==> src/rtl/display_scan_ctrl.sv <==
// Multiplexed 7-segment scan controller: one shared BCD decoder, common-anode digits,
// dead-time blanking between digits and frame-boundary double buffering of display data.
module display_scan_ctrl #(
  parameter int DIGITS       = 4,
  parameter int REFRESH_DIV  = 50000,
  parameter int BLANK_CYCLES = 500,
  parameter int LZB          = 1
) (
  input  logic                  clk,
  input  logic                  rst,
  input  logic [4*DIGITS-1:0]   digits_in,
  input  logic [DIGITS-1:0]     digit_en_in,
  input  logic [DIGITS-1:0]     dp_in,
  input  logic                  load,
  output logic [3:0]            bcd_out,
  output logic [DIGITS-1:0]     an_n,
  output logic                  dp_n,
  output logic                  frame_done
);

  localparam int CMAX = (REFRESH_DIV > BLANK_CYCLES) ? REFRESH_DIV : BLANK_CYCLES;
  localparam int CW   = (CMAX > 1) ? $clog2(CMAX) : 1;
  localparam int IW   = (DIGITS > 1) ? $clog2(DIGITS) : 1;

  localparam logic [CW-1:0]     SHOW_LAST  = CW'(REFRESH_DIV - 1);
  localparam logic [CW-1:0]     BLANK_LAST = CW'(BLANK_CYCLES - 1);
  localparam logic [CW-1:0]     CNT_ONE    = CW'(1);
  localparam logic [IW-1:0]     IDX_LAST   = IW'(DIGITS - 1);
  localparam logic [IW-1:0]     IDX_ONE    = IW'(1);
  localparam logic [DIGITS-1:0] AN_ONE     = DIGITS'(1);

  typedef enum logic [0:0] {
    S_SHOW  = 1'b0,
    S_BLANK = 1'b1
  } state_t;

  state_t                   r_state, w_state_nxt;
  logic [CW-1:0]            r_cnt, w_cnt_nxt;
  logic [IW-1:0]            r_idx, w_idx_nxt;
  logic                     w_wrap;

  logic [DIGITS-1:0][3:0]   r_act_dig, w_act_dig_nxt;
  logic [DIGITS-1:0]        r_act_en, w_act_en_nxt;
  logic [DIGITS-1:0]        r_act_dp, w_act_dp_nxt;
  logic [DIGITS-1:0][3:0]   r_pend_dig, w_pend_dig_nxt;
  logic [DIGITS-1:0]        r_pend_en, w_pend_en_nxt;
  logic [DIGITS-1:0]        r_pend_dp, w_pend_dp_nxt;
  logic                     r_pend_valid, w_pend_valid_nxt;

  logic [DIGITS-1:0]        w_lzb;
  logic [DIGITS-1:0]        w_vis;

  logic [3:0]               r_bcd, w_bcd_nxt;
  logic [DIGITS-1:0]        r_an_n, w_an_nxt;
  logic                     r_dp_n, w_dp_nxt;
  logic                     r_frame_done, w_frame_done_nxt;

  // Slot sequencing: SHOW for REFRESH_DIV cycles, BLANK for BLANK_CYCLES, then next digit.
  always_comb begin
    w_state_nxt = r_state;
    w_cnt_nxt   = r_cnt + CNT_ONE;
    w_idx_nxt   = r_idx;
    w_wrap      = 1'b0;
    case (r_state)
      S_SHOW: begin
        if (r_cnt == SHOW_LAST) begin
          w_state_nxt = S_BLANK;
          w_cnt_nxt   = '0;
        end else begin
          w_state_nxt = S_SHOW;
        end
      end
      S_BLANK: begin
        if (r_cnt == BLANK_LAST) begin
          w_state_nxt = S_SHOW;
          w_cnt_nxt   = '0;
          if (r_idx == IDX_LAST) begin
            w_idx_nxt = '0;
            w_wrap    = 1'b1;
          end else begin
            w_idx_nxt = r_idx + IDX_ONE;
          end
        end else begin
          w_state_nxt = S_BLANK;
        end
      end
      default: begin
        w_state_nxt = S_SHOW;
        w_cnt_nxt   = '0;
        w_idx_nxt   = '0;
      end
    endcase
  end

  // Double buffer: loads park in pending; active only changes on the frame wrap edge.
  always_comb begin
    w_act_dig_nxt    = r_act_dig;
    w_act_en_nxt     = r_act_en;
    w_act_dp_nxt     = r_act_dp;
    w_pend_dig_nxt   = r_pend_dig;
    w_pend_en_nxt    = r_pend_en;
    w_pend_dp_nxt    = r_pend_dp;
    w_pend_valid_nxt = r_pend_valid;
    if (w_wrap) begin
      if (load) begin
        w_act_dig_nxt = digits_in;
        w_act_en_nxt  = digit_en_in;
        w_act_dp_nxt  = dp_in;
      end else if (r_pend_valid) begin
        w_act_dig_nxt = r_pend_dig;
        w_act_en_nxt  = r_pend_en;
        w_act_dp_nxt  = r_pend_dp;
      end else begin
        w_act_dig_nxt = r_act_dig;
      end
      w_pend_valid_nxt = 1'b0;
    end else if (load) begin
      w_pend_dig_nxt   = digits_in;
      w_pend_en_nxt    = digit_en_in;
      w_pend_dp_nxt    = dp_in;
      w_pend_valid_nxt = 1'b1;
    end else begin
      w_pend_valid_nxt = r_pend_valid;
    end
  end

  // Visibility per digit; leading zeros scan downward and skip disabled digits.
  always_comb begin
    logic v_zero_above;
    v_zero_above = 1'b1;
    w_lzb        = '0;
    w_vis        = '0;
    for (int i = DIGITS - 1; i >= 0; i--) begin
      w_lzb[i] = (LZB != 0) && (i != 0) && (w_act_dig_nxt[i] == 4'd0) && v_zero_above;
      v_zero_above = v_zero_above && (!w_act_en_nxt[i] || (w_act_dig_nxt[i] == 4'd0));
      w_vis[i] = w_act_en_nxt[i] && (w_act_dig_nxt[i] <= 4'd9) && !w_lzb[i];
    end
  end

  // Output values for the cycle being entered; bcd holds through BLANK.
  always_comb begin
    w_an_nxt  = {DIGITS{1'b1}};
    w_dp_nxt  = 1'b1;
    w_bcd_nxt = r_bcd;
    if (w_state_nxt == S_SHOW) begin
      w_bcd_nxt = w_act_dig_nxt[w_idx_nxt];
      if (w_vis[w_idx_nxt]) begin
        w_an_nxt = ~(AN_ONE << w_idx_nxt);
        w_dp_nxt = ~w_act_dp_nxt[w_idx_nxt];
      end else begin
        w_an_nxt = {DIGITS{1'b1}};
      end
    end else begin
      w_bcd_nxt = r_bcd;
    end
    w_frame_done_nxt = (w_state_nxt == S_BLANK) && (w_idx_nxt == IDX_LAST) &&
                       (w_cnt_nxt == BLANK_LAST);
  end

  // State, buffers and registered outputs.
  always_ff @(posedge clk) begin
    if (rst) begin
      r_state      <= S_SHOW;
      r_cnt        <= '0;
      r_idx        <= '0;
      r_act_dig    <= '0;
      r_act_en     <= '0;
      r_act_dp     <= '0;
      r_pend_dig   <= '0;
      r_pend_en    <= '0;
      r_pend_dp    <= '0;
      r_pend_valid <= 1'b0;
      r_bcd        <= 4'd0;
      r_an_n       <= {DIGITS{1'b1}};
      r_dp_n       <= 1'b1;
      r_frame_done <= 1'b0;
    end else begin
      r_state      <= w_state_nxt;
      r_cnt        <= w_cnt_nxt;
      r_idx        <= w_idx_nxt;
      r_act_dig    <= w_act_dig_nxt;
      r_act_en     <= w_act_en_nxt;
      r_act_dp     <= w_act_dp_nxt;
      r_pend_dig   <= w_pend_dig_nxt;
      r_pend_en    <= w_pend_en_nxt;
      r_pend_dp    <= w_pend_dp_nxt;
      r_pend_valid <= w_pend_valid_nxt;
      r_bcd        <= w_bcd_nxt;
      r_an_n       <= w_an_nxt;
      r_dp_n       <= w_dp_nxt;
      r_frame_done <= w_frame_done_nxt;
    end
  end

  assign bcd_out    = r_bcd;
  assign an_n       = r_an_n;
  assign dp_n       = r_dp_n;
  assign frame_done = r_frame_done;

endmodule

==> config.mk <==
export PLATFORM = asap7
export DESIGN_NAME = display_scan_ctrl
export DESIGN_NICKNAME = d
export VERILOG_FILES = /design/src/rtl/display_scan_ctrl.sv
export SDC_FILE = /design/constraint.sdc
export NUM_CORES = 1
export LEC_CHECK = 0
export BUFFER_PORTS_ARGS = -buffer_cell BUFx2_ASAP7_75t_R
export CAP_MARGIN = 20
export CELL_PAD_IN_SITES_DETAIL_PLACEMENT = 1
export CELL_PAD_IN_SITES_GLOBAL_PLACEMENT = 2
export CORE_ASPECT_RATIO = 1.4
export CORE_MARGIN = 2
export CORE_UTILIZATION = 43
export CORNER = TC
export CTS_CLUSTER_SIZE = 30
export DETAILED_ROUTE_END_ITERATION = 8
export PLACE_DENSITY_LB_ADDON = 0.1
export SLEW_MARGIN = 20
export SYNTH_ARGS = -nofsm -noshare
export SYNTH_HDL_FRONTEND = slang
export SYNTH_SLANG_ARGS = --single-unit
==> constraint.sdc <==
# times in ps, capacitances in fF
create_clock -name clk -period 740 [get_ports clk]
set_input_delay 37 -clock clk [delete_from_list [all_inputs] [get_ports clk]]
set_output_delay 37 -clock clk [all_outputs]
set_load 2 [all_outputs]
# After elaboration in Yosys (flattened, before gate mapping)
# Cells that the tools add are included.
[classes] div=0 shifts=1 order_cmp=5 eq_ne=5 n_bitwise=5 mux=27 n_reduce_logical=25 mul=0 n_addsub=2
[op_table] cell="16-bit 2-to-1 mux" count=5
[op_table] cell="16-bit by 9-bit equality test with 1-bit output, second input constant" count=2
[op_table] cell="16-bit case mux with 2 select lines" count=1
[op_table] cell="4-bit 2-to-1 mux" count=7
[op_table] cell="16-bit by 1-bit adder with 16-bit output, second input constant" count=1
[op_table] cell="16-bit equality test, second input constant" count=1
[op_table] cell="4-bit <= comparator, second input constant" count=4
[op_table] cell="1-bit logical AND" count=12
[op_table] cell="4-bit logical NOT" count=3
[op_table] cell="4-bit binary-select mux with 2-bit select" count=1
[op_table] cell="1-bit 2-to-1 mux" count=7
[op_table] cell="2-bit 2-to-1 mux" count=3
[op_table] cell="1-bit logical NOT" count=5
[op_table] cell="1-bit binary-select mux with 2-bit select" count=2
[op_table] cell="2-bit equality test, second input constant" count=2
[op_table] cell="1-bit NOT" count=4
[op_table] cell="4-bit NOT" count=1
[op_table] cell="1-bit by 2-bit left shift with 4-bit output, first input constant" count=1
[op_table] cell="2-bit by 3-bit less-than comparator with 1-bit output, second input constant" count=1
[op_table] cell="3-bit OR reduction" count=1
[op_table] cell="2-bit by 1-bit adder with 2-bit output, second input constant" count=1
[op_table] cell="1-bit logical OR" count=2
[op_table] cell="1-bit case mux with 2 select lines" count=1
[op_table] cell="2-bit AND reduction" count=1
[op_table] cell="2-bit OR reduction" count=1
[word_totals] memories=0 rom_bits=0 inputBits=27 reg_bits=78 latchBits=0 out_inout_bits=10 ramBits=0

# Depth between registers and ports, before layout
# Gate-level depths: netlist of the first run.
[logic_depth] ltp_word=15 depth_mapped=12

# Worst setup path after synthesis of the first run
# OpenSTA, ideal clock, no wires.
[synth_timing] path_type="reg2reg" startpoint="reg r_cnt[7]" endpoint="reg r_an_n[0] (netlist: an_n[0])" required_ps=733.1 path_stages_with_launch=11 arrival_ps=414.9 setup_slack_ps=318.2 period_less_slack_ps=421.8 cell_sequence="DFFHQNx1 > OR4x1 > OR5x1 > OR3x2 > BUFx6f > AOI22x1 > AND4x1 > OR2x2 > AND4x1 > AOI221x1 > OR4x1"
[synth_between] elab_chain_len=14
[synth_rtl] element="start, declared" line_no="38" text="logic [CW-1:0] r_cnt, w_cnt_nxt;"
[synth_rtl] element="start signal, assigned" line_no="179" text="r_cnt <= w_cnt_nxt;"
[synth_rtl] element="branches (longest 14 deep; another with 4-bit <= comparator)"
[synth_rtl] element="end signal, assigned" line_no="174" text="r_an_n <= {DIGITS{1'b1}};"
[synth_rtl] element="end signal, assigned" line_no="189" text="r_an_n <= w_an_nxt;"
[synth_rtl] element="end, declared" line_no="54" text="logic [DIGITS-1:0] r_an_n, w_an_nxt;"
# Several ways; the timed one is not identified. The select of a mux whose other input is x is not followed.
# A chain may end at the register's enable or synchronous reset.

# Final worst setup path of the first run
[layout_timing] startpoint="reg r_cnt[0]" endpoint="reg r_an_n[1] (netlist: an_n[1])"
# The elaborated chain is that of the path after synthesis.

==> results.toml, run 1 <==
[synthesis]
largest_family_of_logic_cells_by_synthesized_area = "simple AND/OR/NAND/NOR gates"
ys_types = 35
post_synth_and_or_nand_nor_area_fraction_pct = 29.19
synth_async_sr_flop_share_pct = 0
synth_nets = 484
post_synth_xor_area_fraction_pct = 1.630
synth_adder_area_share_pct = 0
dominantRegCellSynth = "DFFHQNx1_ASAP7_75t_R"
netlist_area_um2 = 59.05
synth.avg_cell_area_um2 = 0.1292
synth_seq_area_share_pct = 38.52
ys_ff_latch = 78
yosysWarningCount = 1
synth-compound-area-share_pct = 23.73
synthCells = 457

[detailed_routing]
antenna_violating_nets_post_route = 0
dr.first_iter.drc_count = 105
drc = 0
finalWirelength_um = 1406
viasPerCell = 7.140
drt-pass1-iter-count = 4
routed_vias = 4277
wl_per_cell_um = 2.347

[global_routing]
grt_max_degree = 44
groute.usage.overall_pct = 6.833
grt_pass1_vias = 4216
overflow = 0
grt_first_pass_wirelength_um = 2179

[floorplanning]
die-area_um2 = 248.4
die-width_um = 13.90
chipHeight_um = 17.86
core.rowCount = 50
io-pin-count = 37
floorplan.initialDensity_pct = 44.51
fp.coreArea_um2 = 132.7

[place]
dp_hpwl_um = 1029
dpl.cell_count = 570
globalplace.congestion = 0.5986
detailedPlace.worstSlack_ps = 243.6
numPortBuffers = 36

[clock_tree]
post_cts_repair_setup_buffers = 0
cts_hold_repair.buffers = 1
tritoncts.num_buffers = 9
tritoncts_num_sinks = 78
ctsResizeCount = 0
cts.reportedPaths.clkPinSlew_ps = 25
worst_skew_pair.late_latency_ps = 65
cts.path.max_buffers = 2
cts_max_level = 3
cts_root_buf = "BUFx4_ASAP7_75t_R"
clock_tree_from_tritoncts = "done"

[pwr]
power_per_cell_area_nw_per_um2 = 4055
vdd.ir_drop.worst_mv = 1.387
leakage_nw = 61.20

[cells_and_area]
num-fill-cells = 910
area_growth_syn_to_layout_pct = 12.62
mostFrequentLayoutCells = "DFFHQNx1_ASAP7_75t_R (78), NAND2x1_ASAP7_75t_R (52), BUFx2_ASAP7_75t_R (50)"
layout-drive-gt1-share_pct = 31.26
final_nets = 521
antennaDiodeCount = 0
most_frequent_standard_cell_in_the_layout_excluding_fill_and_tap_cells = "DFFHQNx1_ASAP7_75t_R"
finalNonFillerCells = 599

[worst_setup_path]
crit_type = "flop to flop"
critical_path_required_ps = 799
critPathArrivalTime_ps = 563
path_max_fanout = 15
worst_setup_path_start_kind = "flop"
worst_setup_path_end_kind = "flop"

[job]
drv.max_cap_violation_count = 0

[timing]
tightestPinTransition_ps = 201.0
unrepaired_setup_endpoints_after_global_routing = "no"
timing.slew.headroom_pct = 37.18
finalClockSkew_ps = 4.839
fmax_ghz = 1.985
post-route-period-util_pct = 68.09
finalWorstSetupSlack_ps = 236.1
totalNegativeSetupSlack_ps = 0
slew_violations = 0
finalCriticalPeriod_ps = 503.9
setup_viol_count_final = 0
hold_viol_final = 0

[run_status]
status = "completed"

[min_path]
min_path_type = "primary input to flop"
[critical path, stage by stage (launching register included)]
cell and delay (ps):
DFFHQNx1_ASAP7_75t_R 78, OR4x1_ASAP7_75t_R 43, OR5x1_ASAP7_75t_R 54, OR5x1_ASAP7_75t_R 109, OAI22x1_ASAP7_75t_R 44, OR4x1_ASAP7_75t_R 33, OA31x2_ASAP7_75t_R 32, AO32x1_ASAP7_75t_R 27
AOI221x1_ASAP7_75t_R 28, OR4x1_ASAP7_75t_R 45
[routing by layer]
| layer | GRT usage, % | wire (um) | up-vias | part of all wire [%] |
|---|---|---|---|---|
| M7 | 0 | 0 | - | 0 |
| M6 | 0 | 0 | 0 | 0 |
| M5 | 2.619 | 53 | 0 | 3.8 |
| M4 | 1.358 | 62 | 43 | 4.4 |
| M3 | 15.85 | 766 | 148 | 54 |
| M2 | 12.92 | 524 | 2402 | 37 |
| M1 | - | - | 1684 | - |
[synth_stat cells, types with 7 or more instances]
master | count | area (um2)
AND2x2_ASAP7_75t_R | 22 | 1.925
AND3x1_ASAP7_75t_R | 19 | 1.662
AO21x1_ASAP7_75t_R | 17 | 1.487
AO22x1_ASAP7_75t_R | 12 | 1.575
AOI21x1_ASAP7_75t_R | 7 | 0.8165
AOI22x1_ASAP7_75t_R | 10 | 1.458
BUFx2_ASAP7_75t_R | 21 | 1.531
DFFHQNx1_ASAP7_75t_R | 78 | 22.74
INVx1_ASAP7_75t_R | 46 | 2.012
NAND2x1_ASAP7_75t_R | 52 | 4.549
NOR2x1_ASAP7_75t_R | 30 | 2.624
OA211x2_ASAP7_75t_R | 27 | 3.149
OA21x2_ASAP7_75t_R | 12 | 1.225
OAI22x1_ASAP7_75t_R | 13 | 1.895
OR2x2_ASAP7_75t_R | 15 | 1.312
OR3x1_ASAP7_75t_R | 15 | 1.312
OR4x1_ASAP7_75t_R | 11 | 1.123
OR5x1_ASAP7_75t_R | 12 | 1.400
[per-stage QoR]
step	utilization (%)	area (um2)	hold slack, ps	total power [W]
4_1_cts	49.46	65.62	0.5746	0.0002700
6_report	50.12	66.50	3.611	0.0002696
3_5_place_dp	47.31	62.77	66.11	0.0001521
3_3_place_gp	47.31	62.77	65.48	0.0001520
5_1_grt	50.12	66.50	0.1191	0.0002755
2_1_floorplan	-	59.05	48.87	0.0001479
[state kept, by name, indices dropped and copies added, names as in the netlist]
name          cells
an_n              4
r_act_dig        16
r_pend_dig       16
r_cnt            16
dp_n              1
r_pend_dp         4
r_pend_en         4
r_idx             2
frame_done        1
r_act_en          4
bcd_out           4
r_pend_valid      1
r_act_dp          4
r_state           1
[path summary, 6_finish.rpt]
path | end | from | depth (start not counted) | slack, ps
hold reg to reg | bcd_out[3]$_SDFFE_PP0N_ | bcd_out[3]$_SDFFE_PP0N_ | 2 | 66
hold / removal | r_pend_en[0]$_SDFFE_PP0P_ | digit_en_in[0] | 2 | 4
setup reg to reg | an_n[1]$_SDFF_PP1_ | r_cnt[0]$_SDFF_PP0_ | 9 | 236
setup / recovery | an_n[1]$_SDFF_PP1_ | r_cnt[0]$_SDFF_PP0_ | 9 | 236
[cell families (layout without fill, tap and decap cells)]
logic type                after synthesis  in the layout
DFF                                    78             78
AOI/OAI and AO/OA                     114            114
and+or+nand+nor                       187            187
buffers and inverters                  72            114
xor gates and xnor gates                6              6
[power by group]
group	switching (W)	total [W]	internal, W	leakage, nW
logic	0.00000936	0.0000174	0.00000802	40.0
registers	0.00000346	0.000131	0.000127	17.3
clock network	0.0000465	0.000122	0.0000752	3.98
total	0.0000593	0.000270	0.000210	61.2
[area by class of cell]
type | count | area [um2] | area share (%)
multi-input combinational | 307 | 32.21 | 48.43
sequential | 78 | 22.74 | 34.20
timing repair buffer | 52 | 3.835 | 5.766
tap | 100 | 2.916 | 4.385
clock buffer | 15 | 2.712 | 4.078
inverter | 46 | 2.012 | 3.026
clock inverter | 1 | 0.07290 | 0.1096
(Power assumes the default switching activity.)
==> run 2: changes to the inputs <==
--- a/config.mk
+++ b/config.mk
@@ -11,7 +11,7 @@
 export CELL_PAD_IN_SITES_GLOBAL_PLACEMENT = 2
 export CORE_ASPECT_RATIO = 1.4
 export CORE_MARGIN = 2
-export CORE_UTILIZATION = 43
+export CORE_UTILIZATION = 36
 export CORNER = TC
 export CTS_CLUSTER_SIZE = 30
 export DETAILED_ROUTE_END_ITERATION = 8
==> constraint.sdc (replaced) <==
# times in ps, capacitances in fF
create_clock -name clk -period 436 [get_ports clk]
set_input_delay 21.8 -clock clk [delete_from_list [all_inputs] [get_ports clk]]
set_output_delay 21.8 -clock clk [all_outputs]
set_load 2 [all_outputs]
==> run 2 against run 1 <==
- sequential cell count unchanged
- maximum frequency up 18%
- global-route usage down 0.46 points
- largest cell class unchanged
==> results.toml, run 2 (same netlist as run 1, synthesis figures left out) <==
[floorplanning]
die-width_um = 14.82
fp.coreArea_um2 = 159.6
chipHeight_um = 19.15
die-area_um2 = 283.9
core.rowCount = 55
floorplan.initialDensity_pct = 37.00
io-pin-count = 37

[min_path]
holdPathEnd = "r_pend_dp[0]$_SDFFE_PP0P_"
hold_start = "dp_in[0]"
min_path_type = "primary input to flop"
min_delay_path_depth = 3

[cells_and_area]
num-fill-cells = 1047
antennaDiodeCount = 0
layout_top_registers = "r_act_dig x16, r_cnt x16, r_pend_dig x16"
mostFrequentLayoutCells = "DFFHQNx1_ASAP7_75t_R (78), BUFx2_ASAP7_75t_R (63), NAND2x1_ASAP7_75t_R (52)"
layout-drive-gt1-share_pct = 37.36
area_growth_syn_to_layout_pct = 19.36
most_frequent_standard_cell_in_the_layout_excluding_fill_and_tap_cells = "DFFHQNx1_ASAP7_75t_R"
final_nets = 568

[place]
globalplace.congestion = 0.5842
numPortBuffers = 36
detailedPlace.worstSlack_ps = 0.6673
dp_hpwl_um = 1161

[worst_setup_path]
path_max_fanout = 5
reg2reg_to = "an_n[0]$_SDFF_PP1_"
critPathArrivalTime_ps = 481
reg2reg_slack_ps = 7
r2r.worst_path.cells = 10
worst_setup_path_start_kind = "flop"
critical_path_required_ps = 488
r2r-start = "r_cnt[6]$_SDFF_PP0_"
crit_type = "flop to flop"
worst_setup_path_end_kind = "flop"

[clock_tree]
clock_tree_from_tritoncts = "done"
cts.reportedPaths.clkPinSlew_ps = 24
worst_skew_pair.late_latency_ps = 66
cts_root_buf = "BUFx4_ASAP7_75t_R"
tritoncts_num_sinks = 78
cts.path.max_buffers = 2
tritoncts.num_buffers = 9
cts_max_level = 3

[detailed_routing]
wl_per_cell_um = 2.282
drc = 0
antenna_violating_nets_post_route = 0
dr.first_iter.drc_count = 80
drt-pass1-iter-count = 4
routed_vias = 4414
viasPerCell = 6.729
finalWirelength_um = 1497

[timing]
finalWorstSetupSlack_ps = 7.415
finalCriticalPeriod_ps = 428.6
unrepaired_setup_endpoints_after_global_routing = "yes"
setup_viol_count_final = 0
finalClockSkew_ps = 5.101
holdWs_ps = 4.882
hold_viol_final = 0
post-route-period-util_pct = 98.30
timing.slew.headroom_pct = 54.44
slew_violations = 0
fmax_ghz = 2.333
tightestPinTransition_ps = 145.8

[global_routing]
grt_first_pass_wirelength_um = 2299
groute.usage.overall_pct = 6.376
grt_max_degree = 31
overflow = 0
grt_pass1_vias = 4510

[job]
drv.max_cap_violation_count = 0

[run_status]
status = "completed"

[pwr]
power_per_cell_area_nw_per_um2 = 6006
leakage_nw = 68.47
vdd.ir_drop.worst_mv = 2.892
==> run 2: cell count changes in the layout (fill, tap and decap cells not counted), sizes merged <==
| cell | previous run | this run |
|---|---|---|
| BUF | 67 | 115 |
| INV | 47 | 46 |
==> run 2: cell type report <==
type / count / area (um2) / share of cell area (%)
Tap cell: 110 / 3.208 / 4.551
Inverter: 46 / 2.012 / 2.855
Multi-Input combinational cell: 307 / 32.22 / 45.72
Sequential cell: 78 / 22.74 / 32.27
Timing Repair Buffer: 99 / 8.106 / 11.50
Clock buffer: 16 / 2.187 / 3.103
==> run 2: worst max-delay path, cell delays in order (launching register included) <==
cell and delay, ps:
DFFHQNx1_ASAP7_75t_R 58, OR4x1_ASAP7_75t_R 40, OR5x1_ASAP7_75t_R 47, OR3x2_ASAP7_75t_R 50, BUFx6f_ASAP7_75t_R 25, AO22x1_ASAP7_75t_R 30, OR4x1_ASAP7_75t_R 47, OA21x2_ASAP7_75t_R 28
OR3x1_ASAP7_75t_R 30, AOI221x1_ASAP7_75t_R 35, OR4x1_ASAP7_75t_R 25
==> run 2: timing repair <==
action,in CTS,in global routing
resized for setup,0,4
endpoints found under the hold margin,34,2
hold buffers,24,2
setup endpoints to repair,4,5
setup buffers,2,1
pin swaps,2,8
==> run 2: worst max-delay path by stage <==
stage | endpoint | from | slack [ps] | cells past startpoint
floorplan | an_n[0]$_SDFF_PP1_ | r_cnt[7]$_SDFF_PP0_ | 14 | 10
global placement | an_n[3]$_SDFF_PP1_ | r_cnt[7]$_SDFF_PP0_ | 4 | 10
detailed placement | an_n[2]$_SDFF_PP1_ | r_cnt[6]$_SDFF_PP0_ | 0.7 | 10
CTS | an_n[0]$_SDFF_PP1_ | r_cnt[7]$_SDFF_PP0_ | 1 | 10
global route | an_n[0]$_SDFF_PP1_ | r_cnt[7]$_SDFF_PP0_ | -0.7 | 10
finish | an_n[0]$_SDFF_PP1_ | r_cnt[6]$_SDFF_PP0_ | 7 | 10
==> run 2: power by group <==
| group | internal, W | switching [W] | leakage (nW) |
|---|---|---|---|
| Combinational | 0.0000172 | 0.0000185 | 48.3 |
| Sequential | 0.000216 | 0.00000440 | 17.3 |
| Clock | 0.0000936 | 0.0000737 | 2.88 |
==> run 2: metal layers <==
metal | share of wire [%] | track usage, % | wire length (um)
M2 | 37 | 11.82 | 551
M3 | 56 | 14.84 | 835
M4 | 3.4 | 1.368 | 51
M5 | 3.9 | 2.572 | 58
M6 | 0 | 0 | 0
M7 | 0 | 0 | 0
==> run 2: stage by stage <==
step | total power [W] | util (%) | cell area, um2 | setup TNS, ps | std cells
detailed placement | 0.0002609 | 41.29 | 65.89 | 0 | 611
finish | 0.0004233 | 44.17 | 70.48 | 0 | 656
global placement | 0.0002607 | 41.29 | 65.89 | 0 | 611
CTS | 0.0004261 | 43.86 | 70.00 | 0 | 653
floorplan | 0.0002510 | - | 59.05 | 0 | 457
global route | 0.0004340 | 44.17 | 70.48 | -0.7424 | 656
==> run 3: changes to the inputs <==
--- a/config.mk
+++ b/config.mk
@@ -5,6 +5,7 @@
 export SDC_FILE = /design/constraint.sdc
 export NUM_CORES = 1
 export LEC_CHECK = 0
+export ABC_AREA = 1
 export BUFFER_PORTS_ARGS = -buffer_cell BUFx2_ASAP7_75t_R
 export CAP_MARGIN = 20
 export CELL_PAD_IN_SITES_DETAIL_PLACEMENT = 1
@@ -20,3 +21,4 @@
 export SYNTH_ARGS = -nofsm -noshare
 export SYNTH_HDL_FRONTEND = slang
 export SYNTH_SLANG_ARGS = --single-unit
+export TNS_END_PERCENT = 100
==> run 3 against run 2 <==
- final area up 8.8%
- combinational power up 26%
- sequential cell count unchanged
- total power up 8.8%
- cell count up 13%
- first-iteration DRC count up 16%
- clock power up 17%
- hold slack worse by 1.4 ps
- highest routed layer unchanged
- routed wire length down 2.6%
- sequential share of layout area down 2.6 points
==> results.toml, run 3 <==
[clock_tree]
post_cts_repair_setup_buffers = 0
cts.reportedPaths.clkPinSlew_ps = 29
cts_root_buf = "BUFx4_ASAP7_75t_R"
worst_skew_pair.late_latency_ps = 66
clock_tree_from_tritoncts = "done"
cts_max_level = 3
ctsResizeCount = 0
cts_hold_repair.buffers = 30
tritoncts.num_buffers = 9
cts.path.max_buffers = 2
tritoncts_num_sinks = 78

[min_path]
min_path_type = "primary input to flop"

[synthesis]
synth_adder_area_share_pct = 0
synth_seq_area_share_pct = 34.84
largest_family_of_logic_cells_by_synthesized_area = "simple AND/OR/NAND/NOR gates"
synth.avg_cell_area_um2 = 0.1209
dominantRegCellSynth = "DFFHQNx1_ASAP7_75t_R"
yosys.area.top_type = "DFFHQNx1_ASAP7_75t_R"
ys_types = 33
post_synth_xor_area_fraction_pct = 0.9828
yosysTopAreaCellShare_pct = 34.84
post_synth_most_frequent_cells = "DFFHQNx1_ASAP7_75t_R (78), INVx1_ASAP7_75t_R (77), NOR2x1_ASAP7_75t_R (63)"
synthCells = 540
dominant_cell_by_count_in_the_synthesized_netlist = "DFFHQNx1_ASAP7_75t_R"
netlist_area_um2 = 65.28
ys_ff_latch = 78
synth_async_sr_flop_share_pct = 0
post_synth_and_or_nand_nor_area_fraction_pct = 30.00
synth_nets = 567
yosysWarningCount = 1
synth-compound-area-share_pct = 26.02
synth.area.top_cells = "DFFHQNx1_ASAP7_75t_R (35%), NOR2x1_ASAP7_75t_R (8.4%), NAND2x1_ASAP7_75t_R (8.3%)"

[floorplanning]
chipHeight_um = 19.93
io-pin-count = 37
die-width_um = 15.38
fp.coreArea_um2 = 176.7
floorplan.initialDensity_pct = 36.93
core.rowCount = 58
die-area_um2 = 306.6

[worst_setup_path]
crit_type = "flop to flop"
worst_setup_path_start_kind = "flop"
worst_setup_path_end_kind = "flop"
setup.worst_path.start = "r_cnt[6]$_SDFF_PP0_"
reg2reg_to = "dp_n$_SDFF_PP1_"
r2r-start = "r_cnt[6]$_SDFF_PP0_"
critical_path_required_ps = 489
critPathArrivalTime_ps = 462
cp-endpoint = "dp_n$_SDFF_PP1_"
path_max_fanout = 13
reg2reg_slack_ps = 27
r2r.worst_path.cells = 13

[pwr]
pwr_total_w = 0.0004606
vdd.ir_drop.worst_mv = 3.287
power_per_cell_area_nw_per_um2 = 6007
leakage_nw = 69.26

[timing]
finalClockSkew_ps = 4.984
slew_violations = 0
timing.slew.headroom_pct = 53.47
totalNegativeSetupSlack_ps = 0
finalCriticalPeriod_ps = 409.0
unrepaired_setup_endpoints_after_global_routing = "no"
hold_viol_final = 0
setup_viol_count_final = 0
fmax_ghz = 2.445
post-route-period-util_pct = 93.81
tightestPinTransition_ps = 148.9

[cells_and_area]
area_growth_syn_to_layout_pct = 17.47
antennaDiodeCount = 0
post-route-util_pct = 43.38
layout_top_registers = "r_act_dig x16, r_cnt x16, r_pend_dig x16"
mostFrequentLayoutCells = "DFFHQNx1_ASAP7_75t_R (78), INVx1_ASAP7_75t_R (77), BUFx2_ASAP7_75t_R (73)"
final_nets = 648
layout-drive-gt1-share_pct = 30.03
most_frequent_standard_cell_in_the_layout_excluding_fill_and_tap_cells = "DFFHQNx1_ASAP7_75t_R"
num-fill-cells = 1196

[run_status]
status = "completed"

[detailed_routing]
finalWirelength_um = 1458
routed_vias = 4584
wl_per_cell_um = 1.965
viasPerCell = 6.178
dr.first_iter.drc_count = 93
antenna_violating_nets_post_route = 0
drc = 0
drt-pass1-iter-count = 4

[place]
dp_hpwl_um = 1133
numPortBuffers = 36
globalplace.congestion = 0.5599

[global_routing]
groute.usage.overall_pct = 6.067
grt_first_pass_wirelength_um = 2332
grt_pass1_vias = 4700
overflow = 0
grt_max_degree = 29

[job]
drv.max_cap_violation_count = 0
==> run 3: cell count changes after synthesis, moves of 10 or more <==
cell / before / now
NOR2x1_ASAP7_75t_R: 30 / 63
OR2x2_ASAP7_75t_R: 15 / 1
AOI21x1_ASAP7_75t_R: 7 / 32
OR3x1_ASAP7_75t_R: 15 / 1
AND2x2_ASAP7_75t_R: 22 / 35
OA211x2_ASAP7_75t_R: 27 / 9
INVx1_ASAP7_75t_R: 46 / 77
OAI22x1_ASAP7_75t_R: 13 / 3
OAI21x1_ASAP7_75t_R: 2 / 31
NAND2x1_ASAP7_75t_R: 52 / 62
AO21x1_ASAP7_75t_R: 17 / 43
OR5x1_ASAP7_75t_R: 12 / 0
==> run 3: worst max-delay path: stages (launching register included) <==
cell and delay (ps):
DFFHQNx1_ASAP7_75t_R 66, NOR2x1_ASAP7_75t_R 25, NAND2x2_ASAP7_75t_R 24, NOR2x1_ASAP7_75t_R 22, NAND3x1_ASAP7_75t_R 72, BUFx3_ASAP7_75t_R 48, NAND2x1_ASAP7_75t_R 12, NAND2x1_ASAP7_75t_R 18
NOR2x1_ASAP7_75t_R 16, OAI21x1_ASAP7_75t_R 14, OAI21x1_ASAP7_75t_R 13, NOR2x1_ASAP7_75t_R 14, AOI21x1_ASAP7_75t_R 25, NAND2x1_ASAP7_75t_R 18
==> run 3: cell families (layout without fill, tap and decap cells) <==
logic type,Yosys count,after routing
AND/OR/NAND/NOR,204,204
XOR/XNOR,4,4
flip-flops,78,78
AO/OA/AOI/OAI,154,154
buffers and inverters,100,186
==> run 3: power breakdown <==
group,internal [W],switching [W],leakage (nW)
combinational,0.0000218,0.0000233,48.4
sequential,0.000215,0.00000392,17.3
clock,0.000112,0.0000844,3.64
total,0.000349,0.000112,69.3
==> run 3: worst min path at each step <==
stage / from / to / cells past startpoint
global placement: digits_in[15] / r_pend_dig[15]$_SDFFE_PP0P_ / 2
global route: digits_in[0] / r_pend_dig[0]$_SDFFE_PP0P_ / 5
finish: digit_en_in[1] / r_pend_en[1]$_SDFFE_PP0P_ / 5
CTS: digits_in[9] / r_pend_dig[9]$_SDFFE_PP0P_ / 3
floorplan: digits_in[12] / r_pend_dig[12]$_SDFFE_PP0P_ / 1
detailed placement: digits_in[15] / r_pend_dig[15]$_SDFFE_PP0P_ / 2
==> run 3: per-layer routing <==
layer / vias to the layer above / wire (um) / GRT usage, %
M5: 0 / 50 / 1.955
M3: 91 / 809 / 14.02
M7: - / 0 / 0
M6: 0 / 0 / 0
M1: 1913 / - / -
M4: 40 / 57 / 1.699
M2: 2540 / 541 / 11.41
==> run 3: final cells by class <==
cell class / count / area [um2] / area share [%]
clock inverters: 3 / 0.4957 / 0.6465
multi-input cells: 362 / 37.21 / 48.53
well taps: 116 / 3.383 / 4.411
inverters: 79 / 3.514 / 4.583
repair buffers: 91 / 7.028 / 9.165
flip-flops and latches: 78 / 22.74 / 29.66
clock buffers: 13 / 2.304 / 3.004
==> run 3: stage by stage <==
| stage | worst slack [ps] | hold WS (ps) | instances | instance area, um2 |
|---|---|---|---|---|
| floorplan | 81.12 | 32.64 | 540 | 65.27 |
| global placement | 32.88 | 50.46 | 690 | 71.25 |
| detailed placement | 26.38 | 50.40 | 690 | 71.25 |
| CTS | 26.55 | 0.0005482 | 736 | 76.24 |
| global route | 5.675 | 0.4236 | 742 | 76.68 |
| finish | 27.01 | 3.506 | 742 | 76.68 |
